[config.mk]
export PLATFORM = asap7
export DESIGN_NAME = bcd_arbiter
export DESIGN_NICKNAME = d
export VERILOG_FILES = /design/src/rtl/bcd_pkg.sv /design/src/rtl/arbitro_rr.sv /design/src/rtl/bcd_arbiter.sv
export SDC_FILE = /design/constraint.sdc
export NUM_CORES = 1
export LEC_CHECK = 0
export BUFFER_PORTS_ARGS = -buffer_cell BUFx3_ASAP7_75t_R
export CORE_MARGIN = 2
export CORE_UTILIZATION = 59
export CORNER = TC
export DETAILED_ROUTE_END_ITERATION = 12
export HOLD_SLACK_MARGIN = 2.0
export PLACE_DENSITY_LB_ADDON = 0.12
export SLEW_MARGIN = 20
export SYNTH_ARGS = -nofsm -noshare
export SYNTH_HDL_FRONTEND = slang
export SYNTH_HIERARCHICAL = 1
export SYNTH_MINIMUM_KEEP_SIZE = 0
export SYNTH_SLANG_ARGS = --single-unit
[constraint.sdc]
# times in ps, capacitances in fF
create_clock -name clk -period 1100 [get_ports clk]
set_clock_uncertainty 5 [all_clocks]
set_input_delay 330 -clock clk [delete_from_list [all_inputs] [get_ports clk]]
set_output_delay 330 -clock clk [all_outputs]
set_load 2 [all_outputs]
[src/rtl/bcd_pkg.sv]
// ---------------------------------------------------------------------------
// bcd_pkg
// Shared definitions for the BCD converter arbiter:
//   ANCHO_BIN / ANCHO_BCD : binary operand and 5-digit BCD result widths
//   estado_t              : arbiter state encoding
//   operando_t            : magnitude plus sign of a request operand
//   a_magnitud()          : two's-complement to magnitude/sign conversion
// ---------------------------------------------------------------------------
package bcd_pkg;

    localparam int ANCHO_BIN = 16;
    localparam int ANCHO_BCD = 20;

    typedef enum logic [1:0] {
        INACTIVO = 2'd0,
        INICIO   = 2'd1,
        ESPERA   = 2'd2,
        RESP     = 2'd3
    } estado_t;

    typedef struct packed {
        logic                 negativo;
        logic [ANCHO_BIN-1:0] magnitud;
    } operando_t;

    // 0x8000 maps to 32768, which still fits the unsigned 16-bit magnitude.
    // Zero has its sign bit clear, so it can never come out negative.
    function automatic operando_t a_magnitud(input logic [ANCHO_BIN-1:0] dato,
                                             input logic                 con_signo);
        operando_t op;
        if (con_signo && dato[ANCHO_BIN-1]) begin
            op.negativo = 1'b1;
            op.magnitud = (~dato) + 16'd1;
        end else begin
            op.negativo = 1'b0;
            op.magnitud = dato;
        end
        return op;
    endfunction

endpackage

[src/rtl/arbitro_rr.sv]
// ---------------------------------------------------------------------------
// arbitro_rr
// Combinational round-robin pick: first set request at or after the pointer,
// wrapping modulo N_REQ.
//   i_req       : pending request vector
//   i_puntero   : index with highest priority this round (< N_REQ)
//   o_concesion : one-hot grant (all zero when nothing pending)
//   o_indice    : index of the granted request
//   o_hay       : at least one request pending
// ---------------------------------------------------------------------------
module arbitro_rr #(
    parameter int N_REQ = 2
) (
    input  logic [N_REQ-1:0] i_req,
    input  logic [1:0]       i_puntero,
    output logic [N_REQ-1:0] o_concesion,
    output logic [1:0]       o_indice,
    output logic             o_hay
);

    always_comb begin
        o_concesion = '0;
        o_indice    = '0;
        o_hay       = 1'b0;
        // Scan from the farthest position back to the pointer so the hit
        // nearest the pointer is the one left standing.
        for (int k = N_REQ - 1; k >= 0; k--) begin
            if (i_req[(int'(i_puntero) + k) % N_REQ]) begin
                o_hay    = 1'b1;
                o_indice = 2'((int'(i_puntero) + k) % N_REQ);
            end
        end
        if (o_hay) begin
            o_concesion = N_REQ'(1) << o_indice;
        end
    end

endmodule

[src/rtl/bcd_arbiter.sv]
// ---------------------------------------------------------------------------
// bcd_arbiter
// Shares one binary-to-BCD converter between N_REQ requesters, round-robin.
//   req_valido/req_dato     : requests (held until req_acept), 16 bits each
//   req_acept               : one-cycle grant pulse
//   resp_valido/resp_id     : one-cycle result pulse and responding index
//   resp_bcd/resp_negativo  : BCD magnitude and sign, held to next response
//   resp_error              : last response was a converter timeout
//   bcd_iniciar/bcd_binario : start pulse and operand towards the converter
//   bcd_salida/bcd_terminado: converter result and done flag
// ---------------------------------------------------------------------------
module bcd_arbiter
    import bcd_pkg::*;
#(
    parameter int N_REQ          = 2,
    parameter bit CON_SIGNO      = 1'b1,
    parameter int TIMEOUT_CICLOS = 64
) (
    input  logic                       clk,
    input  logic                       rst_n,
    input  logic [N_REQ-1:0]           req_valido,
    input  logic [ANCHO_BIN*N_REQ-1:0] req_dato,
    output logic [N_REQ-1:0]           req_acept,
    output logic [N_REQ-1:0]           resp_valido,
    output logic [1:0]                 resp_id,
    output logic [ANCHO_BCD-1:0]       resp_bcd,
    output logic                       resp_negativo,
    output logic                       resp_error,
    output logic                       bcd_iniciar,
    output logic [ANCHO_BIN-1:0]       bcd_binario,
    input  logic [ANCHO_BCD-1:0]       bcd_salida,
    input  logic                       bcd_terminado
);

    localparam int CNT_W = $clog2(TIMEOUT_CICLOS + 1);

    estado_t              r_estado;
    logic [1:0]           r_puntero;
    logic [1:0]           r_id;
    logic                 r_neg;
    logic [CNT_W-1:0]     r_cnt;
    logic                 r_term_prev;
    logic [N_REQ-1:0]     r_req_acept;
    logic [N_REQ-1:0]     r_resp_valido;
    logic [1:0]           r_resp_id;
    logic [ANCHO_BCD-1:0] r_resp_bcd;
    logic                 r_resp_neg;
    logic                 r_resp_err;
    logic                 r_iniciar;
    logic [ANCHO_BIN-1:0] r_binario;

    logic [N_REQ-1:0]     w_concesion;
    logic [1:0]           w_indice;
    logic                 w_hay;
    logic [ANCHO_BIN-1:0] w_dato;
    operando_t            w_op;
    logic                 w_flanco;

    arbitro_rr #(.N_REQ(N_REQ)) u_arbitro (
        .i_req       (req_valido),
        .i_puntero   (r_puntero),
        .o_concesion (w_concesion),
        .o_indice    (w_indice),
        .o_hay       (w_hay)
    );

    assign w_dato   = req_dato[int'(w_indice)*ANCHO_BIN +: ANCHO_BIN];
    assign w_op     = a_magnitud(w_dato, CON_SIGNO);
    // Only a fresh rising edge counts, so a done level left over from an
    // earlier conversion cannot complete the current one.
    assign w_flanco = bcd_terminado & ~r_term_prev;

    always_ff @(posedge clk or negedge rst_n) begin
        if (!rst_n) begin
            r_estado      <= INACTIVO;
            r_puntero     <= '0;
            r_id          <= '0;
            r_neg         <= 1'b0;
            r_cnt         <= '0;
            r_term_prev   <= 1'b0;
            r_req_acept   <= '0;
            r_resp_valido <= '0;
            r_resp_id     <= '0;
            r_resp_bcd    <= '0;
            r_resp_neg    <= 1'b0;
            r_resp_err    <= 1'b0;
            r_iniciar     <= 1'b0;
            r_binario     <= '0;
        end else begin
            r_term_prev   <= bcd_terminado;
            r_req_acept   <= '0;
            r_iniciar     <= 1'b0;
            r_resp_valido <= '0;
            case (r_estado)
                INACTIVO: begin
                    // Grant and start pulses are set here so they are
                    // visible for exactly the INICIO cycle.
                    if (w_hay) begin
                        r_id        <= w_indice;
                        r_neg       <= w_op.negativo;
                        r_binario   <= w_op.magnitud;
                        r_req_acept <= w_concesion;
                        r_iniciar   <= 1'b1;
                        r_estado    <= INICIO;
                    end
                end
                INICIO: begin
                    r_puntero <= (r_id == 2'(N_REQ - 1)) ? 2'd0 : r_id + 2'd1;
                    r_cnt     <= '0;
                    r_estado  <= ESPERA;
                end
                ESPERA: begin
                    if (w_flanco) begin
                        r_resp_valido <= N_REQ'(1) << r_id;
                        r_resp_id     <= r_id;
                        r_resp_bcd    <= bcd_salida;
                        r_resp_neg    <= r_neg;
                        r_resp_err    <= 1'b0;
                        r_estado      <= RESP;
                    end else if (r_cnt == CNT_W'(TIMEOUT_CICLOS - 1)) begin
                        // This is the last allowed waiting cycle.
                        r_resp_valido <= N_REQ'(1) << r_id;
                        r_resp_id     <= r_id;
                        r_resp_bcd    <= '0;
                        r_resp_neg    <= 1'b0;
                        r_resp_err    <= 1'b1;
                        r_estado      <= RESP;
                    end else begin
                        r_cnt <= r_cnt + 1'b1;
                    end
                end
                RESP: begin
                    r_estado <= INACTIVO;
                end
                default: begin
                    r_estado <= INACTIVO;
                end
            endcase
        end
    end

    assign req_acept     = r_req_acept;
    assign resp_valido   = r_resp_valido;
    assign resp_id       = r_resp_id;
    assign resp_bcd      = r_resp_bcd;
    assign resp_negativo = r_resp_neg;
    assign resp_error    = r_resp_err;
    assign bcd_iniciar   = r_iniciar;
    assign bcd_binario   = r_binario;

endmodule

==> results of run 1 <==
routing by layer:
layer | GRT usage [%] | vias to the layer above
M3 | 13.1 | 248
M2 | 17.5 | 1927
M5 | 2.13 | 0
M1 | - | 1410
M6 | 0 | 0
M4 | 3.47 | 43
M7 | 0 | -
cell usage in the layout, fill, tap and decap left out, types with 7 or more instances in the layout:
cell type	n
NAND2x1	20
OR3x1	16
OR2x2	19
OA21x2	23
OA31x2	7
INVx1	57
AND2x2	25
AO22x1	21
BUFx2	9
NOR2x1	8
DFFASRHQNx1	59
XNOR2x1	7
AO21x1	28
AND3x1	7
BUFx3	101
TIEHIx1	59
AOI21x1	9
cell type report:
type,instances,area (um^2)
sequential,59,22.4
tap,66,1.92
inverter,59,2.61
multi-input combinational,218,23.2
fill,429,18.1
clock inverter,6,0.773
clock buffer,10,0.860
tie,60,2.62
timing repair buffer,101,8.84
registers in the layout, indices dropped and copies added, names as in the netlist, 2 cells and up:
name         flops
bcd_binario     16
r_cnt            7
r_estado         2
r_id             2
req_acept        2
resp_bcd        20
resp_id          2
resp_valido      2
worst paths after layout:
| kind | start | end | slack, ps | depth (start not counted) |
|---|---|---|---|---|
| setup / recovery | req_valido[0] | bcd_binario[14]$_DFFE_PN0P_ | 454 | 9 |
| hold / removal | bcd_binario[15]$_DFFE_PN0P_ | bcd_binario[15]$_DFFE_PN0P_ | 51 | 1 |
| setup reg to reg | r_puntero[0]$_DFFE_PN0P_ | bcd_binario[14]$_DFFE_PN0P_ | 665 | 8 |
| hold reg to reg | bcd_binario[15]$_DFFE_PN0P_ | bcd_binario[15]$_DFFE_PN0P_ | 51 | 1 |
| max in group asynchronous | rst_n | bcd_binario[0]$_DFFE_PN0P_ | 759 | 1 |
| min in group asynchronous | rst_n | resp_bcd[14]$_DFFE_PN0P_ | 282 | 1 |
where the power goes:
group          switching [mW]  total [mW]  internal [mW]
Clock                  0.0268      0.0419         0.0151
Combinational          0.0772       0.156         0.0789
Sequential             0.0130       0.109         0.0962
Total                   0.117       0.307          0.190
through the flow:
stage / cell area [um^2] / std cells / total power [mW] / setup slack (ps)
after detailed placement: 61.6 / 563 / 0.268 / 395
after global placement: 61.6 / 563 / 0.265 / 403
after global routing: 63.2 / 579 / 0.320 / 447
final: 63.2 / 579 / 0.307 / 454
after floorplan: 52.3 / 416 / 0.219 / 484
after CTS: 63.2 / 579 / 0.309 / 460
==> flow_summary.toml, run 1 <==
[drt]
m4_length_um = 135
drc = 0
wire_per_inst_um = 1.79
dr_wl_m3_um = 451
m2Wirelength_um = 414
drt-total-wl_um = 1040
dr.pass1.iters = 4
drt-initial-drc-count = 80
postRouteAntennaNets = 0
vias = 3628
viasPerCell = 6.27
highest_layer = "M5"

[floorplan]
dieArea_um2 = 174
ios = 102
die_w_um = 13.2
start_util_pct = 61.2
core_region_area_um2 = 81.3
rows = 33
die_height_um = 13.2

[power_and_ir_drop]
peakVddDrop_mv = 1.39
power_leakage_nw = 43.1
p_per_area_nw_per_um2 = 4860

[clock_network]
cts_made_buffers = 9
cts_resized = 0
cts_setup_buffers = 0
cts_tree = "built"
clockBufferDepth = 2
cts.clk_slew.worst_paths_ps = 35
cts-htree-levels = 3
clk_latency_ps = 64
root_buffer = "BUFx2"
cts.sinks = 59
cts.hold.buffers_added = 0

[timing]
final_hold_viol_count = 0
finalSetupTns_ps = 0
holdWs_ps = 51.0
slew_violations = 0
setup-violations-final = 0
fin_crit_ps = 646
maxSlewHeadroom_pct = 32.5
finalCritPeriodShare_pct = 58.7
worst_slew_pin_slew_ps = 216
grt_setup_unrepaired = "no"
max_freq_mhz = 1550

[finish]
area_delta_synth_final_pct = 27.0
num-nets-final = 565
post-route-util_pct = 77.8
diodes = 0
drive_gt1_share_pct = 39.8

[flow_run]
drv_cap = 0

[logic_synthesis]
syn-instance-count = 358
ys_warn_count = 33
avgSynthCellArea_um2 = 0.139
syn_area_um2 = 49.8

[setup_path]
critPathRequiredTime_ps = 1138
slowest_delay_ps = 58
critPathMaxFanout = 27
critical_path.top_delay_family = "compound AO/OA/AOI/OAI gates"
worst-endpoint-arrival_ps = 684
crit_path_end_kind = "register"
path_buf_inv = 3
cpMostUsedCell = "INVx2"
start_kind = "input port"
cp_slowest_cell = "INVx2"
path_class = "in2reg"
crit_chain = "BUFx3, INVx2, OA21x2, INVx2, OA211x2, OR3x1, OR4x1, AOI21x1, OA31x2"

[global_route]
grt.total_usage_pct = 7.34
grt_max_degree = 60
grt_pass1_vias = 3370
grt_overflow_total = 0
grt_pass1_wl_um = 1710

[place]
portBuffers = 101
place_congestion = 0.545
dpl.hpwl_um = 840

[outcome]
status = "finished clean"

[hold_path]
hold_class = "reg2reg"
Note: power is estimated with default switching activity, not from simulation.
==> inputs of run 2 (changes only) <==
--- a/config.mk
+++ b/config.mk
@@ -7,7 +7,7 @@
 export LEC_CHECK = 0
 export BUFFER_PORTS_ARGS = -buffer_cell BUFx3_ASAP7_75t_R
 export CORE_MARGIN = 2
-export CORE_UTILIZATION = 59
+export CORE_UTILIZATION = 49
 export CORNER = TC
 export DETAILED_ROUTE_END_ITERATION = 12
 export HOLD_SLACK_MARGIN = 2.0
==> constraint.sdc (replaced) <==
# times in ps, capacitances in fF
create_clock -name clk -period 520 [get_ports clk]
set_clock_uncertainty 5 [all_clocks]
set_input_delay 156 -clock clk [delete_from_list [all_inputs] [get_ports clk]]
set_output_delay 156 -clock clk [all_outputs]
set_load 2 [all_outputs]
==> run 2 against run 1 <==
Compared with the run above:
- first-iteration DRC count decreased by 39%
- design area rose by 0.90%
- utilization shrank 12 points
- clock-buffer cell count rose by 4
- non-clock buffer count is 4 higher
- critical path depth unchanged
- cell count is 1.7% higher
- via count decreased by 2.0%
- combinational power grew 110%
- sequential share of layout area is 0.32 points lower
- sequential power up 110%
- largest cell class unchanged
- highest routed layer unchanged
==> flow_summary.toml, run 2 (synthesis gave the netlist of run 1 again) <==
[outcome]
status = "finished clean"

[drt]
viasPerCell = 6.04
drt-total-wl_um = 1030
m4_length_um = 123
dr_wl_m3_um = 466
m2Wirelength_um = 395
vias = 3556
wire_per_inst_um = 1.74
drt-initial-drc-count = 49
postRouteAntennaNets = 0
drc = 0
dr.pass1.iters = 4

[finish]
num-nets-final = 569
mostFrequentLayoutCells = "BUFx3, DFFASRHQNx1, TIEHIx1"
final_cells = 589
diodes = 0
fillers = 547
area_delta_synth_final_pct = 28.2
final_common_cell = "BUFx3"
drive_gt1_share_pct = 40.2
post-route-util_pct = 65.7
largest_register_ffs = 20

[setup_path]
critPathRequiredTime_ps = 555
worst-endpoint-arrival_ps = 448
start_kind = "input port"
critPathMaxFanout = 25
crit_path_end_kind = "register"
path_class = "in2reg"

[timing]
finalCritPeriodShare_pct = 79.2
maxSlewHeadroom_pct = 39.0
final_hold_viol_count = 0
worst_slew_pin_slew_ps = 195
grt_setup_unrepaired = "no"
holdWs_ps = 50.0
slew_violations = 0
fin_crit_ps = 412
finalSetupTns_ps = 0
max_freq_mhz = 2430
finalWorstSetupSlack_ps = 108
setup-violations-final = 0

[floorplan]
ios = 102
core_region_area_um2 = 97.1
dieArea_um2 = 198
die_height_um = 14.1
rows = 36
start_util_pct = 51.3
die_w_um = 14.1

[power_and_ir_drop]
power_leakage_nw = 44.0
peakVddDrop_mv = 3.76
p_per_area_nw_per_um2 = 10400

[place]
place_congestion = 0.542
portBuffers = 101
dp.cells = 573
dpl.hpwl_um = 823
post-place-ws_ps = 46.4

[global_route]
grt_max_degree = 60
grt.total_usage_pct = 6.31
grt_pass1_vias = 3233
grt_overflow_total = 0
grt_pass1_wl_um = 1630

[clock_network]
cts-htree-levels = 3
cts_resized = 0
cts.sinks = 59
clockBufferDepth = 2
root_buffer = "BUFx2"
cts.hold.buffers_added = 0
cts_made_buffers = 9
cts_tree = "built"
cts_setup_buffers = 0
clk_latency_ps = 62
cts.clk_slew.worst_paths_ps = 34

[flow_run]
drv_cap = 0

[hold_path]
hold_class = "reg2reg"
-- run 2: changes by cell type in the layout (fill, tap and decap cells not counted) --
cell          delta
BUFx3            +4
INVx5            -3
BUFx10           +2
BUFx2            +1
BUFx8            +1
CKINVDCx5p33     -1
INVx3            -1
INVx4            +1
-- run 2: critical path: stages --
cell	delay (ps)
BUFx3	14
INVx2	8
OA21x2	35
INVx2	44
AOI21x1	27
NOR2x1	64
OA31x2	50
XNOR2x1	22
OA21x2	22
-- run 2: worst paths after layout --
kind,from,end,slack (ps),cells past startpoint
worst max-delay path,req_valido[0],bcd_binario[11]$_DFFE_PN0P_,108,9
worst min-delay path,bcd_binario[1]$_DFFE_PN0P_,bcd_binario[1]$_DFFE_PN0P_,50,1
worst max register to register,r_puntero[0]$_DFFE_PN0P_,bcd_binario[11]$_DFFE_PN0P_,147,8
worst min register to register,bcd_binario[1]$_DFFE_PN0P_,bcd_binario[1]$_DFFE_PN0P_,50,1
max in group asynchronous,rst_n,r_id[0]$_DFFE_PN0P_,349,1
min in group asynchronous,rst_n,resp_bcd[12]$_DFFE_PN0P_,108,1
-- run 2: final cells by class --
class / instances / area (um^2) / share of cell area, %
sequential: 59 / 22.4 / 35.1
clock buffer: 14 / 1.52 / 2.38
timing repair buffer: 105 / 9.19 / 14.4
clock inverter: 2 / 0.160 / 0.251
multi-input combinational: 218 / 23.2 / 36.4
tap: 72 / 2.10 / 3.29
inverter: 59 / 2.61 / 4.09
tie: 60 / 2.62 / 4.11
-- run 2: power breakdown --
group | switching, mW | internal, mW | leakage, nW | total [mW]
clock | 0.0486 | 0.0511 | 2.02 | 0.0998
combinational | 0.161 | 0.169 | 32.1 | 0.330
sequential | 0.0266 | 0.204 | 9.90 | 0.230
total | 0.236 | 0.424 | 44.0 | 0.660
-- run 2: metal layers --
layer	up-vias	part of all wire, %	global-route usage [%]
M7	-	0	0
M6	0	0	0
M5	0	4.0	2.19
M4	47	12	3.34
M3	208	45	11.8
M2	1885	38	13.7
M1	1416	-	-
-- run 2: per-stage QoR --
stage                     instance area (um^2)  power [mW]
after floorplan                           52.3       0.464
after global placement                    62.1       0.565
after detailed placement                  62.1       0.569
after CTS                                 63.8       0.666
after global routing                      63.8       0.688
final                                     63.8       0.660
==> inputs of run 3 (changes only) <==
--- a/config.mk
+++ b/config.mk
@@ -5,9 +5,10 @@
 export SDC_FILE = /design/constraint.sdc
 export NUM_CORES = 1
 export LEC_CHECK = 0
+export ABC_AREA = 1
 export BUFFER_PORTS_ARGS = -buffer_cell BUFx3_ASAP7_75t_R
 export CORE_MARGIN = 2
-export CORE_UTILIZATION = 49
+export CORE_UTILIZATION = 55
 export CORNER = TC
 export DETAILED_ROUTE_END_ITERATION = 12
 export HOLD_SLACK_MARGIN = 2.0
==> constraint.sdc (replaced) <==
# times in ps, capacitances in fF
create_clock -name clk -period 405 [get_ports clk]
set_clock_uncertainty 5 [all_clocks]
set_input_delay 121.5 -clock clk [delete_from_list [all_inputs] [get_ports clk]]
set_output_delay 121.5 -clock clk [all_outputs]
set_load 2 [all_outputs]
==> run 3 against run 2 <==
Compared with the run above:
- worst setup slack got worse by 54 ps
- wire length rose by 2.5%
- worst hold slack got worse by 0.24 ps
- combinational power rose by 35%
- register-to-register slack got worse by 93 ps
- sequential share of layout area fell by 2.3 points
- design area rose by 7.0%
- utilization rose by 5.8 points
- die area fell by 2.4%
- sequential power rose by 26%
- synthesized cell count rose by 11%
- via count rose by 5.5%
- largest power group unchanged
- highest routed layer unchanged
==> flow_summary.toml, run 3 <==
[clock_network]
cts.sinks = 59
clk_latency_ps = 62
cts_setup_buffers = 0
clockBufferDepth = 2
cts_resized = 0
cts.hold.buffers_added = 0
cts_tree = "built"
cts.clk_slew.worst_paths_ps = 33
cts-htree-levels = 3
root_buffer = "BUFx2"
cts_made_buffers = 9

[outcome]
status = "finished clean"

[drt]
vias = 3752
drt-total-wl_um = 1050
wire_per_inst_um = 1.64
viasPerCell = 5.84
dr.pass1.iters = 3
drt-initial-drc-count = 79
postRouteAntennaNets = 0
drc = 0

[setup_path]
critPathMaxFanout = 14
reg2reg_depth = 13
r2r-end = "bcd_binario[11]$_DFFE_PN0P_"
reg2reg_from = "r_puntero[0]$_DFFE_PN0P_"
crit_start = "r_puntero[0]$_DFFE_PN0P_"
worstSetupEndpoint = "bcd_binario[11]$_DFFE_PN0P_"
critPathRequiredTime_ps = 441
crit_path_end_kind = "register"
path_class = "reg2reg"
start_kind = "register"
worst-endpoint-arrival_ps = 387
rrSetupSlack_ps = 54

[place]
place_area_um2 = 66.7
portBuffers = 101
post-place-ws_ps = -7.46
dpl.hpwl_um = 891
place_congestion = 0.552
dp.cells = 627

[global_route]
grt_max_degree = 60
grt_pass1_vias = 3725
grt_pass1_wl_um = 1780
grt.total_usage_pct = 6.92
grt_overflow_total = 0

[timing]
slew_violations = 0
finalWorstSetupSlack_ps = 54.1
maxSlewHeadroom_pct = 43.4
worst_slew_pin_slew_ps = 181
setup-violations-final = 0
finalCritPeriodShare_pct = 86.6
holdWs_ps = 49.8
final_hold_viol_count = 0
grt_setup_unrepaired = "no"
fin_crit_ps = 351
max_freq_mhz = 2850

[power_and_ir_drop]
power_leakage_nw = 47.6
peakVddDrop_mv = 3.98
p_per_area_nw_per_um2 = 12500

[logic_synthesis]
avgSynthCellArea_um2 = 0.136
syn-instance-count = 397
syn_area_um2 = 54.0
ys_warn_count = 33

[floorplan]
die_height_um = 13.9
ios = 102
start_util_pct = 56.5
rows = 36
die_w_um = 13.9
core_region_area_um2 = 95.5
dieArea_um2 = 193

[finish]
final_cells = 643
diodes = 0
largest_register_ffs = 20
drive_gt1_share_pct = 31.2
area_delta_synth_final_pct = 26.5
postLayoutCellArea_um2 = 68.3
final_common_cell = "BUFx3"
num-nets-final = 623
mostFrequentLayoutCells = "BUFx3, INVx1, DFFASRHQNx1, TIEHIx1, NOR2x1"

[hold_path]
hold_class = "reg2reg"
hold_start = "r_cnt[4]$_DFFE_PN0P_"

[flow_run]
drv_cap = 0
==> run 3: cell count changes in the layout (fill, tap and decap cells not counted), sizes merged, moves of 13 or more <==
cell and delta:
NOR2 +49, OAI21 +35, AO22 -21, OA21 -20
AND3 +17, AND2 -16, OR2 -16, OR3 -15
BUF +14, NAND2 +13
==> run 3: worst min-delay path by stage <==
stage / endpoint / depth (start not counted)
final: r_cnt[4]$_DFFE_PN0P_ / 1
after global routing: r_term_prev$_DFF_PN0_ / 1
after CTS: r_term_prev$_DFF_PN0_ / 1
after detailed placement: r_cnt[4]$_DFFE_PN0P_ / 1
after global placement: r_cnt[4]$_DFFE_PN0P_ / 1
after floorplan: r_cnt[4]$_DFFE_PN0P_ / 1
==> run 3: area by class of cell <==
cell class,instances,area (um^2)
timing repair buffer,120,10.6
sequential,59,22.4
fill,563,27.3
clock inverter,3,0.219
inverter,70,3.30
multi-input combinational,246,25.7
tap,72,2.10
tie,60,2.62
clock buffer,13,1.31
==> run 3: layer usage <==
layer	GRT usage [%]	vias up	routed length (um)	part of all wire [%]
M1	-	1514	-	-
M2	14.1	1981	376	36
M3	14.2	194	522	50
M4	2.66	63	99	9.4
M5	2.87	0	54	5.1
M6	0	0	0	0
M7	0	-	0	0
==> run 3: power breakdown <==
group          switching [mW]  total [mW]  internal (mW)
clock network          0.0627       0.119         0.0562
logic                   0.247       0.446          0.199
registers              0.0370       0.289          0.252
total                   0.347       0.854          0.507
==> run 3: metrics by stage <==
| step | util [%] | power, mW | TNS [ps] |
|---|---|---|---|
| final | 71.5 | 0.854 | 0 |
| after CTS | 71.5 | 0.861 | 0 |
| after global routing | 71.5 | 0.891 | 0 |
| after detailed placement | 69.9 | 0.745 | -25.8 |
| after floorplan | - | 0.616 | 0 |
| after global placement | 69.9 | 0.740 | -5.73 |
==> run 3: critical path, stage by stage, from the launching register on <==
cell and delay [ps]:
DFFASRHQNx1 61, INVx1 20, INVx1 13, AOI21x1 24, BUFx6f 30, INVx6 16, NOR2x1 20, NOR2x1 21
NOR2x1 29, NAND2x2 20, NOR2x2 15, AOI21x1 14, XNOR2x1 25, OAI21x1 13
